$ cat config.mk
export PLATFORM = asap7
export DESIGN_NAME = score_digit_renderer
export DESIGN_NICKNAME = d
export VERILOG_FILES = /design/src/rtl/score_digit_renderer.sv
export SDC_FILE = /design/constraint.sdc
export NUM_CORES = 1
export LEC_CHECK = 0
export BUFFER_PORTS_ARGS = -buffer_cell BUFx2_ASAP7_75t_R
export CORE_UTILIZATION = 55
export CORNER = TC
export CTS_CLUSTER_DIAMETER = 15
export DETAILED_ROUTE_END_ITERATION = 8
export GPL_TIMING_DRIVEN = 0
export PLACE_DENSITY_LB_ADDON = 0.08
export SYNTH_ARGS = -nofsm -noshare
export SYNTH_HDL_FRONTEND = slang
export SYNTH_SLANG_ARGS = --single-unit
$ cat constraint.sdc
# times in ps, capacitances in fF
create_clock -name i_clk -period 390 [get_ports i_clk]
set_input_delay 78 -clock i_clk [delete_from_list [all_inputs] [get_ports i_clk]]
set_output_delay 78 -clock i_clk [all_outputs]
set_load 2 [all_outputs]
$ cat src/rtl/score_digit_renderer.sv
// Score field renderer: binary score -> BCD (sequential double-dabble), frame-synchronous commit,
// pixel -> glyph-ROM address mapping. Optional macro SCORE_ZERO_BLANK_EN blanks leading zeros.
module score_digit_renderer #(
  parameter logic [9:0]  ORIGIN_X   = 10'd560,
  parameter logic [9:0]  ORIGIN_Y   = 10'd20,
  parameter int unsigned NUM_DIGITS = 4,
  parameter int unsigned CELL_W     = 32
) (
  input  logic        i_clk,
  input  logic        i_rst,
  input  logic [13:0] i_score,
  input  logic        i_score_valid,
  output logic        o_score_ready,
  input  logic        i_frame_start,
  input  logic [9:0]  i_pix_x,
  input  logic [9:0]  i_pix_y,
  output logic [4:0]  o_sym_x,
  output logic [5:0]  o_sym_y,
  output logic [3:0]  o_sym_type,
  input  logic        i_sym_dot,
  output logic        o_pixel_on
);

  // state  | meaning
  // IDLE   | ready for a new score
  // CONV   | 14 double-dabble steps, r_cnt counts down to 0
  // PEND   | BCD complete, waiting for frame start to commit
  typedef enum logic [1:0] {S_IDLE, S_CONV, S_PEND} state_t;

  localparam logic [9:0]  FIELD_W    = 10'(NUM_DIGITS * CELL_W);
  localparam logic [9:0]  GLYPH_H    = 10'd40;
  localparam logic [4:0]  GLYPH_W    = 5'd30;
  localparam logic [3:0]  TYPE_BLANK = 4'd10;
  localparam logic [3:0]  CONV_LAST  = 4'd13;
  localparam logic [13:0] SCORE_MAX  = 14'd9999;

  state_t      r_state;
  logic        r_ready;
  logic [3:0]  r_cnt;
  logic [13:0] r_bin;
  logic [15:0] r_bcd;
  logic [15:0] r_disp;  // [15:12] is the leftmost (most significant) cell
  logic        r_glyph_q;
  logic [4:0]  r_sym_x;
  logic [5:0]  r_sym_y;
  logic [3:0]  r_sym_type;
  logic        r_pixel_on;

  logic [13:0] w_score_sat;
  logic [15:0] w_bcd_adj;
  logic [15:0] w_disp_next;
  logic [9:0]  w_dx;
  logic [9:0]  w_dy;
  logic        w_in_field;
  logic        w_glyph;
  logic [3:0]  w_digit;

  assign w_score_sat = (i_score > SCORE_MAX) ? SCORE_MAX : i_score;

  always_comb begin
    w_bcd_adj = r_bcd;
    for (int i = 0; i < 4; i++) begin
      if (r_bcd[i*4 +: 4] >= 4'd5) w_bcd_adj[i*4 +: 4] = r_bcd[i*4 +: 4] + 4'd3;
    end
  end

  always_comb begin
    w_disp_next = r_bcd;
`ifdef SCORE_ZERO_BLANK_EN
    // Blank leading zeros; the units cell always shows a digit
    if (r_bcd[15:12] == 4'd0) begin
      w_disp_next[15:12] = TYPE_BLANK;
      if (r_bcd[11:8] == 4'd0) begin
        w_disp_next[11:8] = TYPE_BLANK;
        if (r_bcd[7:4] == 4'd0) w_disp_next[7:4] = TYPE_BLANK;
      end
    end
`else
`endif
  end

  always_ff @(posedge i_clk) begin
    if (i_rst) begin
      r_state <= S_IDLE;
      r_ready <= 1'b1;
      r_cnt   <= 4'd0;
      r_bin   <= 14'd0;
      r_bcd   <= 16'd0;
      r_disp  <= 16'd0;
    end else begin
      case (r_state)
        S_IDLE: begin
          if (i_score_valid && r_ready) begin
            r_bin   <= w_score_sat;
            r_bcd   <= 16'd0;
            r_cnt   <= CONV_LAST;
            r_ready <= 1'b0;
            r_state <= S_CONV;
          end
        end
        S_CONV: begin
          {r_bcd, r_bin} <= {w_bcd_adj[14:0], r_bin, 1'b0};
          if (r_cnt == 4'd0) r_state <= S_PEND;
          else               r_cnt   <= r_cnt - 4'd1;
        end
        S_PEND: begin
          if (i_frame_start) begin
            r_disp  <= w_disp_next;
            r_ready <= 1'b1;
            r_state <= S_IDLE;
          end
        end
        default: begin
          r_ready <= 1'b1;
          r_state <= S_IDLE;
        end
      endcase
    end
  end

  // Field bounds rely on the origin placement never wrapping 10 bits
  assign w_dx       = i_pix_x - ORIGIN_X;
  assign w_dy       = i_pix_y - ORIGIN_Y;
  assign w_in_field = (i_pix_x >= ORIGIN_X) && (w_dx < FIELD_W) &&
                      (i_pix_y >= ORIGIN_Y) && (w_dy < GLYPH_H);
  assign w_glyph    = w_in_field && (w_dx[4:0] < GLYPH_W);

  always_comb begin
    case (w_dx[6:5])
      2'd0:    w_digit = r_disp[15:12];
      2'd1:    w_digit = r_disp[11:8];
      2'd2:    w_digit = r_disp[7:4];
      default: w_digit = r_disp[3:0];
    endcase
  end

  always_ff @(posedge i_clk) begin
    if (i_rst) begin
      r_sym_x    <= 5'd0;
      r_sym_y    <= 6'd0;
      r_sym_type <= TYPE_BLANK;
      r_glyph_q  <= 1'b0;
      r_pixel_on <= 1'b0;
    end else begin
      if (w_glyph) begin
        r_sym_x    <= w_dx[4:0];
        r_sym_y    <= w_dy[5:0];
        r_sym_type <= w_digit;
      end else begin
        r_sym_x    <= 5'd0;
        r_sym_y    <= 6'd0;
        r_sym_type <= TYPE_BLANK;
      end
      r_glyph_q  <= w_glyph;
      r_pixel_on <= i_sym_dot & r_glyph_q;
    end
  end

  assign o_score_ready = r_ready;
  assign o_sym_x       = r_sym_x;
  assign o_sym_y       = r_sym_y;
  assign o_sym_type    = r_sym_type;
  assign o_pixel_on    = r_pixel_on;

endmodule

$ cat asap7_excerpts/config.mk
# Some lines of asap7/config.mk
# The design's config.mk overrides what is set with ?=.
export DONT_USE_CELLS          = *x1p*_ASAP7* *xp*_ASAP7*
export DONT_USE_CELLS          += SDF* ICG*
export MIN_ROUTING_LAYER       ?= M2
export MIN_CLK_ROUTING_LAYER   ?= M4
export MAX_ROUTING_LAYER       ?= M7
$ cat asap7_excerpts/tech.lef
# Some lines of asap7/lef/asap7_tech_1x_201209.lef
LAYER M2
  TYPE ROUTING ;
  DIRECTION HORIZONTAL ;
  WIDTH 0.018 ;
  PITCH 0.045 0.036 ;
END M2
LAYER M3
  TYPE ROUTING ;
  DIRECTION VERTICAL ;
  PITCH 0.036 ;
  WIDTH 0.018 ;
END M3
LAYER M4
  TYPE ROUTING ;
  DIRECTION HORIZONTAL ;
  PITCH 0.048 ;
  WIDTH 0.024 ;
END M4
LAYER M5
  TYPE ROUTING ;
  DIRECTION VERTICAL ;
  PITCH 0.048 ;
  WIDTH 0.024 ;
END M5
LAYER M6
  TYPE ROUTING ;
  DIRECTION HORIZONTAL ;
  PITCH 0.064 ;
  WIDTH 0.032 ;
END M6
LAYER M7
  TYPE ROUTING ;
  DIRECTION VERTICAL ;
  PITCH 0.064 ;
  WIDTH 0.032 ;
  TYPE ROUTING ;
  DIRECTION VERTICAL ;
END M7
# Some lines of asap7/lef/asap7sc7p5t_28_R_1x_220121a.lef
SITE asap7sc7p5t
  CLASS CORE ;
  SIZE 0.054 BY 0.270 ;
END asap7sc7p5t
$ cat asap7_excerpts/setRC.tcl
# Some lines of asap7/setRC.tcl
# Resistance in kohm and capacitance in fF, per um of wire. Final timing uses extracted values instead.
set_layer_rc -layer M2 -resistance 4.62311E-02 -capacitance 1.84542E-01
set_layer_rc -layer M3 -resistance 3.63251E-02 -capacitance 1.53955E-01
set_layer_rc -layer M4 -resistance 2.03083E-02 -capacitance 1.89434E-01
set_layer_rc -layer M5 -resistance 1.93005E-02 -capacitance 1.71593E-01
set_layer_rc -layer M6 -resistance 1.18619E-02 -capacitance 1.76146E-01
set_layer_rc -layer M7 -resistance 1.25311E-02 -capacitance 1.47030E-01
set_wire_rc -signal -resistance 3.23151E-02 -capacitance 1.73323E-01
set_wire_rc -clock -resistance 5.13971E-02 -capacitance 1.44549E-01
$ cat asap7_excerpts/cells.lib
/* Parts of the Liberty data used for synthesis and timing (excerpt, values as in the source). It
   holds, for a selection of cell families, the type with the most instances after synthesis (run
   1). Some cells of the worst setup path after synthesis (run 1) are included. Some of that path's
   arcs have their delay table, with only the index points near the path's slews and loads. Where
   several tables fit an arc's edges, the slowest sets its delay; tables that set no delay on this
   path are left out. All files have the units and conditions of the first. Other cells, attributes
   and tables are omitted. */
/* asap7/lib/NLDM/asap7sc7p5t_AO_RVT_TT_nldm_211120.lib.gz */
library (asap7sc7p5t_AO_RVT_TT_nldm_211120) {
  delay_model : table_lookup;
  capacitive_load_unit (1,ff);
  leakage_power_unit : "1pW";
  time_unit : "1ps";
  voltage_unit : "1V";
  nom_temperature : 25;
  nom_voltage : 0.7;
  operating_conditions (PVT_0P7V_25C) {
    process : 1;
    temperature : 25;
    voltage : 0.7;
  }
  cell (AO21x1_ASAP7_75t_R) {
    area : 0.08748;
    leakage_power () {
      value : 121.333;
    }
    pin (Y) {
      direction : output;
      function : "(A1 * A2) + (B)";
    }
    pin (A1) {
      direction : input;
      capacitance : 0.556025;
    }
    pin (A2) {
      direction : input;
      capacitance : 0.57002;
    }
    pin (B) {
      direction : input;
      capacitance : 0.570737;
    }
  }
}
/* asap7/lib/NLDM/asap7sc7p5t_INVBUF_RVT_TT_nldm_220122.lib.gz */
library (asap7sc7p5t_INVBUF_RVT_TT_nldm_211120) {
  lu_table_template (delay_template_7x7_x1) {
    variable_1 : input_net_transition;
    variable_2 : total_output_net_capacitance;
  }
  cell (BUFx6f_ASAP7_75t_R) {
    area : 0.1458;
    pin (Y) {
      direction : output;
      function : "A";
      timing () {
        related_pin : "A";
        timing_sense : positive_unate;
        timing_type : combinational;
        cell_rise (delay_template_7x7_x1) {
          index_1 ("20, 40, 80");
          index_2 ("5.76, 11.52");
          values ( \
            "22.1322, 26.3731", \
            "27.1907, 31.4782", \
            "34.1041, 38.4662" \
          );
        }
      }
    }
    pin (A) {
      direction : input;
      capacitance : 1.20287;
    }
  }
  cell (INVx1_ASAP7_75t_R) {
    area : 0.04374;
    leakage_power () {
      value : 51.1588;
    }
    pin (Y) {
      direction : output;
      function : "!A";
    }
    pin (A) {
      direction : input;
      capacitance : 0.619928;
    }
  }
}
/* asap7/lib/NLDM/asap7sc7p5t_OA_RVT_TT_nldm_211120.lib.gz */
library (asap7sc7p5t_OA_RVT_TT_nldm_211120) {
  lu_table_template (delay_template_7x7_x1) {
    variable_1 : input_net_transition;
    variable_2 : total_output_net_capacitance;
  }
  cell (OA21x2_ASAP7_75t_R) {
    area : 0.10206;
    pin (Y) {
      direction : output;
      function : "(A1 * B) + (A2 * B)";
      timing () {
        related_pin : "B";
        timing_sense : positive_unate;
        timing_type : combinational;
        when : "(A1 * !A2)";
        cell_rise (delay_template_7x7_x1) {
          index_1 ("5, 10, 20, 40");
          index_2 ("1.44, 2.88");
          values ( \
            "21.7928, 25.4705", \
            "22.9436, 26.6196", \
            "25.2324, 28.9025", \
            "29.2952, 33.0099" \
          );
        }
      }
    }
    pin (A1) {
      direction : input;
      capacitance : 0.554684;
    }
    pin (A2) {
      direction : input;
      capacitance : 0.584891;
    }
    pin (B) {
      direction : input;
      capacitance : 0.572654;
    }
  }
}
/* asap7/lib/NLDM/asap7sc7p5t_SEQ_RVT_TT_nldm_220123.lib */
library (asap7sc7p5t_SEQ_RVT_TT_nldm_220123) {
  cell (DFFHQNx1_ASAP7_75t_R) {
    area : 0.2916;
    leakage_power () {
      value : 229.737;
    }
    pin (QN) {
      direction : output;
      function : "IQN";
    }
    pin (CLK) {
      direction : input;
      capacitance : 0.474736;
    }
    pin (D) {
      direction : input;
      capacitance : 0.558822;
    }
    ff (IQN,IQNN) {
      clocked_on : "CLK";
      next_state : "!D";
    }
  }
}
/* asap7/lib/NLDM/asap7sc7p5t_SIMPLE_RVT_TT_nldm_211120.lib.gz */
library (asap7sc7p5t_SIMPLE_RVT_TT_nldm_211120) {
  lu_table_template (delay_template_7x7_x1) {
    variable_1 : input_net_transition;
    variable_2 : total_output_net_capacitance;
  }
  cell (AND2x2_ASAP7_75t_R) {
    area : 0.08748;
    leakage_power () {
      value : 149.786;
    }
    pin (Y) {
      direction : output;
      function : "(A * B)";
    }
    pin (A) {
      direction : input;
      capacitance : 0.483326;
    }
    pin (B) {
      direction : input;
      capacitance : 0.526322;
    }
  }
  cell (NAND2x1_ASAP7_75t_R) {
    area : 0.08748;
    leakage_power () {
      value : 91.2355;
    }
    pin (Y) {
      direction : output;
      function : "(!A) + (!B)";
    }
    pin (A) {
      direction : input;
      capacitance : 0.990183;
    }
    pin (B) {
      direction : input;
      capacitance : 0.990331;
    }
  }
  cell (NOR2x2_ASAP7_75t_R) {
    area : 0.1458;
    pin (Y) {
      direction : output;
      function : "(!A * !B)";
      timing () {
        related_pin : "A";
        timing_sense : negative_unate;
        timing_type : combinational;
        cell_rise (delay_template_7x7_x1) {
          index_1 ("20, 40");
          index_2 ("2.88, 5.76, 11.52");
          values ( \
            "16.5588, 22.3175, 33.6461", \
            "20.3832, 27.1956, 38.9716" \
          );
        }
      }
    }
    pin (A) {
      direction : input;
      capacitance : 1.93079;
    }
    pin (B) {
      direction : input;
      capacitance : 2.05083;
    }
  }
  cell (OR4x1_ASAP7_75t_R) {
    area : 0.10206;
    pin (Y) {
      direction : output;
      function : "(A) + (B) + (C) + (D)";
      timing () {
        related_pin : "C";
        timing_sense : positive_unate;
        timing_type : combinational;
        cell_fall (delay_template_7x7_x1) {
          index_1 ("10, 20");
          index_2 ("1.44, 2.88");
          values ( \
            "41.0928, 47.6996", \
            "43.1296, 49.7185" \
          );
        }
      }
    }
    pin (A) {
      direction : input;
      capacitance : 0.596175;
    }
    pin (B) {
      direction : input;
      capacitance : 0.551855;
    }
    pin (C) {
      direction : input;
      capacitance : 0.547777;
    }
    pin (D) {
      direction : input;
      capacitance : 0.567232;
    }
  }
}
Use of the excerpt's cells after synthesis (run 1)
instances and area
  cell type         number  area of all instances (um2)
  DFFHQNx1          70      20.412
  INVx1             57      2.493
  NAND2x1           31      2.712
  AND2x2            28      2.449
  AO21x1            22      1.925
  OA21x2            16      1.633
  OR4x1             6       0.612
  BUFx6f            1       0.146
  NOR2x2            1       0.146
  other types (18)  149     16.125
  all cells         381     48.653

Worst setup path after synthesis (run 1), arc by arc
Ideal clock, no wire load.

launch
  path kind = in2reg
  input arrival = 78.0 ps

arc by arc
  cell type  timing arc  transitions   input slew (ps)  fanout  load capacitance (fF)  cell delay (ps)
  OR4x1      D to Y      fall to fall  0.0              1       0.57                   34.8
  OR4x1      D to Y      fall to fall  12.9             1       0.55                   37.3
  OR4x1      C to Y      fall to fall  12.9             1       1.93                   43.9
  NOR2x2     A to Y      fall to rise  22.5             7       4.31                   20.0
  BUFx6f     A to Y      rise to rise  24.6             10      6.31                   23.7
  OA21x2     B to Y      rise to rise  13.9             1       0.56                   21.6

end of the path
  data arrival time = 259.3 ps
  data required time = 372.5 ps
  path slack = 113.2 ps

==> results.json, run 1 <==
{
  "ctsHoldBuffers": 0,
  "cts_resized": 0,
  "synth_cells": 381,
  "hold_path.class": "in2reg",
  "clk_pin_slew_worst_paths_ps": 36,
  "gp_congestion": 0.547,
  "first_global_vias": 3161,
  "finalNonFillerCells": 517,
  "reg2reg_slack_ps": 106,
  "cts_setup_buffers": 0,
  "insertion_delay_ps": 64,
  "drt_iter0_drc": 73,
  "top_layer": "M5",
  "ys.flop_type": "DFFHQNx1",
  "postLayoutCoreUtil_pct": 65.8,
  "ys_types": 27,
  "power.density_nw_per_um2": 8560,
  "synth-compound-area-share_pct": 23.7,
  "drive_gt1_share_pct": 39.9,
  "fin_crit_sh_pct": 72.8,
  "final_common_cell": "BUFx2",
  "avgRoutedWirePerCell_um": 1.72,
  "synth_xor_area_share_pct": 2.97,
  "critPathKind": "reg2reg",
  "die_w_um": 11.4,
  "htreeDepth": 3,
  "tritoncts": "built",
  "finalSetupTns_ps": 0,
  "p_total_w": 0.000483,
  "m4_length_um": 73,
  "die_h_um": 11.4,
  "layout_common_cells": "BUFx2 (77), DFFHQNx1 (70), INVx1 (57), NAND2x1 (31), AND2x2 (28)",
  "cts.sinks": 70,
  "ys_async_sr_fraction_pct": 0,
  "route.vias.total": 3511,
  "tightest_slew_ps": 61.0,
  "grt_pass1_wl_um": 1440,
  "postSynthAreaPerCell_um2": 0.128,
  "postRouteAntennaNets": 0,
  "synth_comb_area_leader": "compound AO/OA/AOI/OAI gates",
  "syn-num-nets": 420,
  "avgViaCountPerCell": 6.79,
  "synth_top_area_share_pct": 42.0,
  "fin_crit_ps": 284,
  "cts_buffers": 9,
  "grt.total_usage_pct": 8.37,
  "wirelength_um": 889,
  "core-area_um2": 85.8,
  "hp-start": "i_sym_dot",
  "synth-seq-area-share_pct": 42.0,
  "start_util_pct": 56.7,
  "final_nets": 483,
  "synthAdderAreaFrac_pct": 0,
  "overflow": 0,
  "cts.path.max_buffers": 2,
  "whs_endpoint": "o_pixel_on",
  "r2r_cells": 8,
  "ys_warn_count": 1,
  "synth_area_um2": 48.7,
  "wl_m3_um": 399,
  "ir_drop_uv": 2660,
  "fin_skew_ps": 6.54,
  "antenna_cells": 0,
  "fmax_ghz": 3.52,
  "rows": 34,
  "hold_viol_final": 0,
  "cp.arrival_ps": 337,
  "io_buffers": 52,
  "dieArea_um2": 130,
  "setup_violations": 0,
  "drt_first_pass_iters": 3,
  "status": "finished, final reports clean",
  "dpl.hpwl_um": 670,
  "dp.cells": 501,
  "startpoint_type": "flop",
  "hold_depth": 2,
  "synth_top_area_cell": "DFFHQNx1",
  "drc": 0,
  "grt_max_degree": 13,
  "end_kind": "flop",
  "cap_violations": 0,
  "p_leak_nw": 52.3,
  "synth-simple-area-share_pct": 22.1,
  "ios": 56,
  "max_slew_margin_pct": 80.9,
  "synthTopCellsByArea": "DFFHQNx1 (42%), NAND2x1 (5.6%), INVx1 (5.1%)",
  "drv_slew": 0,
  "rsz0062_at_grt": "no",
  "critPathMaxFanout": 10,
  "ys_ff_latch": 70,
  "clockRootBuffer": "BUFx2",
  "timing.rr.start": "r_state[0]",
  "m2_length_um": 381,
  "reg2reg_to": "r_bcd[14]",
  "required_ps": 443,
  "syn_to_final_growth_pct": 16.0
}
## sequential cells by signal, indices dropped and copies added, names as in the netlist
register,count
o_pixel_on,1
o_sym_y,6
r_state,2
o_sym_type,4
r_glyph_q,1
r_disp,16
o_sym_x,5
r_cnt,4
r_bcd,16
r_bin,14
o_score_ready,1
## power by group
group / switching (W) / leakage, nW / internal [W] / total (W)
Clock: 0.0000774 / 2.59 / 0.0000877 / 0.000165
Sequential: 0.00000797 / 15.4 / 0.000227 / 0.000235
Combinational: 0.0000435 / 34.3 / 0.0000394 / 0.0000830
## Yosys cell counts (8+ instances only)
cell,number
DFFHQNx1,70
INVx1,57
NAND2x1,31
AND2x2,28
AO21x1,22
OA211x2,21
NOR2x1,20
AO32x1,17
BUFx2,16
OA21x2,16
OR3x1,15
AND4x1,8
BUFx3,8
## how the worst max path moves through the flow
stage                     slack (ps)  startpoint  cells after the start       endpoint
final                            106  r_state[0]                      8      r_bcd[14]
after global routing              97  r_state[0]                      8       r_bcd[7]
after CTS                        108  r_state[0]                      8      r_bcd[14]
after detailed placement          86  i_pix_x[8]                      7  o_sym_type[0]
after global placement            85  i_pix_x[8]                      7  o_sym_type[2]
after floorplan                  113  i_pix_x[8]                      6  o_sym_type[0]
## metal layers
| layer | track usage [%] | vias up |
|---|---|---|
| M7 | 0 | - |
| M6 | 0 | 0 |
| M5 | 3.54 | 0 |
| M4 | 2.22 | 35 |
| M3 | 15.1 | 176 |
| M2 | 20.3 | 1869 |
| M1 | - | 1431 |
## final cells by class
cell class              count  area, µm²
well taps                  68       1.98
fillers                   471       29.3
multi-input cells         229       23.7
clock inverters             2      0.175
plain buffers              25       2.01
inverters                  57       2.49
clock buffers              14       1.82
repair buffers             52       3.79
flip-flops and latches     70       20.4
## critical path, cell delays in order, from the launching register on
cell      delay (ps)
DFFHQNx1          56
BUFx3             26
INVx1             13
BUFx3             26
AO21x1            30
NAND2x1           33
BUFx3             38
AO32x1            29
AND2x2            20
## per-stage QoR
stage | cell area, µm² | hold WS (ps) | setup WS (ps)
after floorplan | 48.7 | 55.3 | 113
after global placement | 54.4 | 55.7 | 85.1
after detailed placement | 54.4 | 57.8 | 85.9
after CTS | 56.4 | 25.0 | 108
after global routing | 56.4 | 22.2 | 96.6
final | 56.4 | 26.7 | 106
## logic make-up after synthesis
kind of cell | Yosys count
AOI/OAI and AO/OA | 101
xor gates and xnor gates | 9
buffers and inverters | 82
DFF | 70
and+or+nand+nor | 119
Power figures use the tool's default switching activity.
==> run 2, diff against run 1 <==
==> constraint.sdc (replaced) <==
# times in ps, capacitances in fF
create_clock -name i_clk -period 270 [get_ports i_clk]
set_input_delay 54 -clock i_clk [delete_from_list [all_inputs] [get_ports i_clk]]
set_output_delay 54 -clock i_clk [all_outputs]
set_load 2 [all_outputs]
==> results.json, run 2 (synthesis results as in run 1) <==
{
  "layout_common_cells": "BUFx2 (80), DFFHQNx1 (70), INVx1 (56), NAND2x1 (30), AND2x2 (28)",
  "holdWs_ps": 5.86,
  "postPlaceCellArea_um2": 54.4,
  "gp_congestion": 0.547,
  "final_common_cell": "BUFx2",
  "htreeDepth": 3,
  "cap_violations": 0,
  "io_buffers": 52,
  "critPathMaxFanout": 10,
  "grt.total_usage_pct": 8.30,
  "tritoncts": "built",
  "antenna_cells": 0,
  "avgViaCountPerCell": 6.79,
  "m4_length_um": 72,
  "required_ps": 319,
  "dpl.hpwl_um": 670,
  "intPower_w": 0.000514,
  "grt_max_degree": 19,
  "fin_crit_sh_pct": 99.1,
  "avgRoutedWirePerCell_um": 1.71,
  "ir_drop_uv": 3850,
  "status": "finished, final reports clean",
  "route.vias.total": 3531,
  "dieArea_um2": 130,
  "postLayoutCellArea_um2": 56.9,
  "place_ws_ps": -10.1,
  "cts.path.max_buffers": 2,
  "cp.arrival_ps": 317,
  "hold_viol_final": 0,
  "die_h_um": 11.4,
  "drive_gt1_share_pct": 40.9,
  "postRouteAntennaNets": 0,
  "syn_to_final_growth_pct": 17.0,
  "drt_iter0_drc": 103,
  "tightest_slew_ps": 65.9,
  "die_w_um": 11.4,
  "fmax_ghz": 3.74,
  "fin_crit_ps": 268,
  "power.density_nw_per_um2": 12300,
  "insertion_delay_ps": 64,
  "start_util_pct": 56.7,
  "postLayoutCoreUtil_pct": 66.4,
  "reg2reg_slack_ps": 2,
  "finalSetupTns_ps": 0,
  "cts.sinks": 70,
  "drt_first_pass_iters": 2,
  "pwr-share-comb_pct": 17.5,
  "core-area_um2": 85.8,
  "rows": 34,
  "end_kind": "flop",
  "max_slew_margin_pct": 79.4,
  "netSwitchingFraction_pct": 26.8,
  "wl_m3_um": 395,
  "p_sw_w": 0.000188,
  "clockRootBuffer": "BUFx2",
  "wirelength_um": 890,
  "drc": 0,
  "setup_ws_ps": 2.36,
  "reg_top3": "r_bcd: 16 flops, r_disp: 16 flops, r_bin: 14 flops",
  "startpoint_type": "flop",
  "final_nets": 486,
  "drv_slew": 0,
  "p_leak_nw": 53.2,
  "ios": 56,
  "power_frac_seq_pct": 48.4,
  "clk_pin_slew_worst_paths_ps": 37,
  "m2_length_um": 387,
  "hold_path.class": "in2reg",
  "first_global_vias": 3156,
  "power_frac_clock_pct": 34.1,
  "fin_skew_ps": 6.77,
  "cts_buffers": 9,
  "critPathKind": "reg2reg",
  "grt_pass1_wl_um": 1430,
  "setup_violations": 0,
  "overflow": 0
}
==> run 2: final timing paths <==
kind | startpoint | end | depth (start not counted)
hold reg to reg | r_glyph_q | o_pixel_on | 2
setup / recovery | r_state[1] | r_bin[11] | 6
setup reg to reg | r_state[1] | r_bin[11] | 6
hold / removal | i_pix_y[5] | o_sym_y[5] | 2
==> run 2: per-layer routing <==
metal  global-route usage, %  up-vias  part of all wire (%)
M7                         0        -                     0
M6                         0        0                     0
M5                      3.54        0                   3.9
M4                      2.22       33                   8.1
M3                      14.9      188                    44
M2                      20.2     1873                    43
M1                         -     1437                     -
==> run 2: worst max-delay path: stages, from the launching register on <==
cell and delay (ps):
DFFHQNx1 73, INVx2 24, OR4x1 51, BUFx4f 34, OA33x2 39, OA21x2 20
NOR2x1 10
==> run 2: power groups by stage <==
stage	Clock (W)	Combinational, W	Sequential (W)
2_1_floorplan	0	0.0000955	0.000352
3_3_place_gp	0	0.000118	0.000353
3_5_place_dp	0	0.000119	0.000353
4_1_cts	0.000241	0.000119	0.000339
5_1_grt	0.000249	0.000128	0.000340
6_report	0.000239	0.000123	0.000340
==> run 2: repair_timing <==
item / 4_1_cts / 5_1_grt
pin swaps: 0 / 0
resized for setup: 4 / 6
endpoints found under the hold margin: 0 / 4
hold buffers: 0 / 4
endpoints found under the setup margin: 6 / 17
setup buffers: 0 / 0
==> run 2: final cells by class <==
cell class / instances / area [µm²]
inverter: 57 / 2.51
multi-input combinational: 229 / 23.8
buffer: 24 / 2.14
timing repair buffer: 56 / 4.08
tap: 68 / 1.98
fill: 472 / 28.8
sequential: 70 / 20.4
clock inverter: 2 / 0.175
clock buffer: 14 / 1.82
==> run 2: through the flow <==
stage          instances  power [W]
6_report             520   0.000702
5_1_grt              520   0.000718
4_1_cts              516   0.000700
3_5_place_dp         501   0.000473
3_3_place_gp         501   0.000471
2_1_floorplan        381   0.000448
==> run 3, diff against run 2 <==
--- a/config.mk
+++ b/config.mk
@@ -12,6 +12,7 @@
 export DETAILED_ROUTE_END_ITERATION = 8
 export GPL_TIMING_DRIVEN = 0
 export PLACE_DENSITY_LB_ADDON = 0.08
+export RECOVER_POWER = 25
 export SYNTH_ARGS = -nofsm -noshare
 export SYNTH_HDL_FRONTEND = slang
 export SYNTH_SLANG_ARGS = --single-unit
==> results.json, run 3 (synthesis results as in run 1) <==
{
  "hold_viol_final": 0,
  "cts_setup_buffers": 0,
  "tritoncts": "built",
  "postRouteAntennaNets": 0,
  "die_w_um": 11.4,
  "drt_first_pass_iters": 3,
  "clk_pin_slew_worst_paths_ps": 37,
  "grt_use_m4_pct": 2.22,
  "start_util_pct": 56.7,
  "p_sw_w": 0.000187,
  "postPlaceCellArea_um2": 54.4,
  "critPathMaxFanout": 10,
  "p_leak_nw": 52.8,
  "reg_top3": "r_bcd: 16 flops, r_disp: 16 flops, r_bin: 14 flops",
  "cp_cell_sequence": "INVx2, OR4x1, BUFx4f, OA33x2, OA21x2, NOR2x1",
  "drive_gt1_share_pct": 40.7,
  "io_buffers": 52,
  "max_slew_margin_pct": 79.6,
  "timing.rr.start": "r_state[1]",
  "whs_endpoint": "o_sym_y[5]",
  "dieArea_um2": 130,
  "cts.sinks": 70,
  "final_common_cell": "BUFx2",
  "cp_top_family": "flip-flops",
  "power_frac_seq_pct": 48.5,
  "cap_violations": 0,
  "final_nets": 486,
  "fmax_ghz": 3.74,
  "drc": 0,
  "holdWs_ps": 6.24,
  "reg2reg_slack_ps": 3,
  "fill_cells": 475,
  "grt_pass1_wl_um": 1430,
  "cp.arrival_ps": 317,
  "setup_violations": 0,
  "netSwitchingFraction_pct": 26.7,
  "gr-usage-m2_pct": 20.2,
  "hp-start": "i_pix_y[5]",
  "wirelength_um": 885,
  "insertion_delay_ps": 64,
  "grt_max_degree": 19,
  "cts_buffers": 9,
  "fin_skew_ps": 6.72,
  "dp.cells": 501,
  "overflow": 0,
  "postLayoutCellArea_um2": 56.8,
  "finalNonFillerCells": 520,
  "route.vias.total": 3488,
  "end_kind": "flop",
  "p_total_w": 0.000701,
  "ios": 56,
  "power_frac_clock_pct": 34.1,
  "critPathKind": "reg2reg",
  "hold_depth": 2,
  "tightest_slew_ps": 65.4,
  "layout_common_cells": "BUFx2 (81), DFFHQNx1 (70), INVx1 (56), NAND2x1 (30), AND2x2 (28)",
  "fin_crit_sh_pct": 99.1,
  "required_ps": 319,
  "clockRootBuffer": "BUFx2",
  "status": "finished, final reports clean",
  "avgViaCountPerCell": 6.71,
  "drv_slew": 0,
  "syn_to_final_growth_pct": 16.8,
  "core-area_um2": 85.8,
  "antenna_cells": 0,
  "crit_buf_inv": 2,
  "power.density_nw_per_um2": 12300,
  "regArea_um2": 20.4,
  "htreeDepth": 3,
  "die_h_um": 11.4,
  "drt_iter0_drc": 103,
  "startpoint_type": "flop",
  "hold_path.class": "in2reg",
  "cts.path.max_buffers": 2,
  "rows": 34,
  "fin_crit_ps": 267,
  "avgRoutedWirePerCell_um": 1.70,
  "ir_drop_uv": 3850,
  "dpl.hpwl_um": 670,
  "r2r_cells": 6,
  "finalSetupTns_ps": 0,
  "multi_input_comb_area_um2": 23.8,
  "crit_slowest_cell": "DFFHQNx1",
  "grt.total_usage_pct": 8.30,
  "pwr-share-comb_pct": 17.5,
  "reg2reg_to": "r_bin[11]",
  "max_stage_delay_ps": 73,
  "grt_use_m3_pct": 14.9,
  "first_global_vias": 3156,
  "gp_congestion": 0.547,
  "grt-busiest-layer": "M2",
  "intPower_w": 0.000514
}
==> run 3: cell types whose count changed in the layout (fill, tap and decap cells not counted) <==
cell	previous run	this run
NOR2x1	20	21
BUFx6f	4	3
BUFx2	80	81
NOR2x2	1	0
==> run 3: worst max-delay path by stage <==
stage	from	endpoint	slack, ps	cells after the start
after floorplan	i_pix_x[8]	o_sym_type[0]	17	6
after global placement	i_pix_x[8]	o_sym_type[2]	-11	7
after detailed placement	i_pix_x[8]	o_sym_type[0]	-10	7
after CTS	r_state[0]	r_bin[5]	3	8
after global routing	r_state[1]	r_bin[11]	-0.7	6
final	r_state[1]	r_bin[11]	3	6
==> run 3: repair_timing <==
item / in CTS / in global routing
setup endpoints to repair: 6 / 17
resized for setup: 4 / 6
endpoints found under the hold margin: 0 / 4
hold buffers: 0 / 4
==> run 3: power by group through the flow <==
stage | combinational, W | sequential (W) | clock [W]
final | 0.000123 | 0.000340 | 0.000239
after global routing | 0.000128 | 0.000340 | 0.000249
after CTS | 0.000119 | 0.000339 | 0.000241
after detailed placement | 0.000119 | 0.000353 | 0
after floorplan | 0.0000955 | 0.000352 | 0
after global placement | 0.000118 | 0.000353 | 0
==> run 3: layout make-up <==
cell class	count	area share, %
Multi-Input combinational cell	229	41.8
Sequential cell	70	35.9
Timing Repair Buffer	56	7.19
Inverter	57	4.41
Buffer	24	3.64
Tap cell	68	3.49
Clock buffer	14	3.21
Clock inverter	2	0.308
==> run 3: metal layers <==
layer | vias up | routed length, µm
M4 | 35 | 76
M3 | 181 | 393
M7 | - | 0
M6 | 0 | 0
M1 | 1437 | -
M5 | 0 | 37
M2 | 1835 | 378
==> run 3: per-stage QoR <==
| step | utilization (%) | worst slack, ps |
|---|---|---|
| 3_5_place_dp | 63.5 | -10.1 |
| 3_3_place_gp | 63.5 | -10.9 |
| 5_1_grt | 66.2 | -0.656 |
| 4_1_cts | 65.8 | 3.09 |
| 6_report | 66.2 | 2.51 |
| 2_1_floorplan | - | 17.2 |
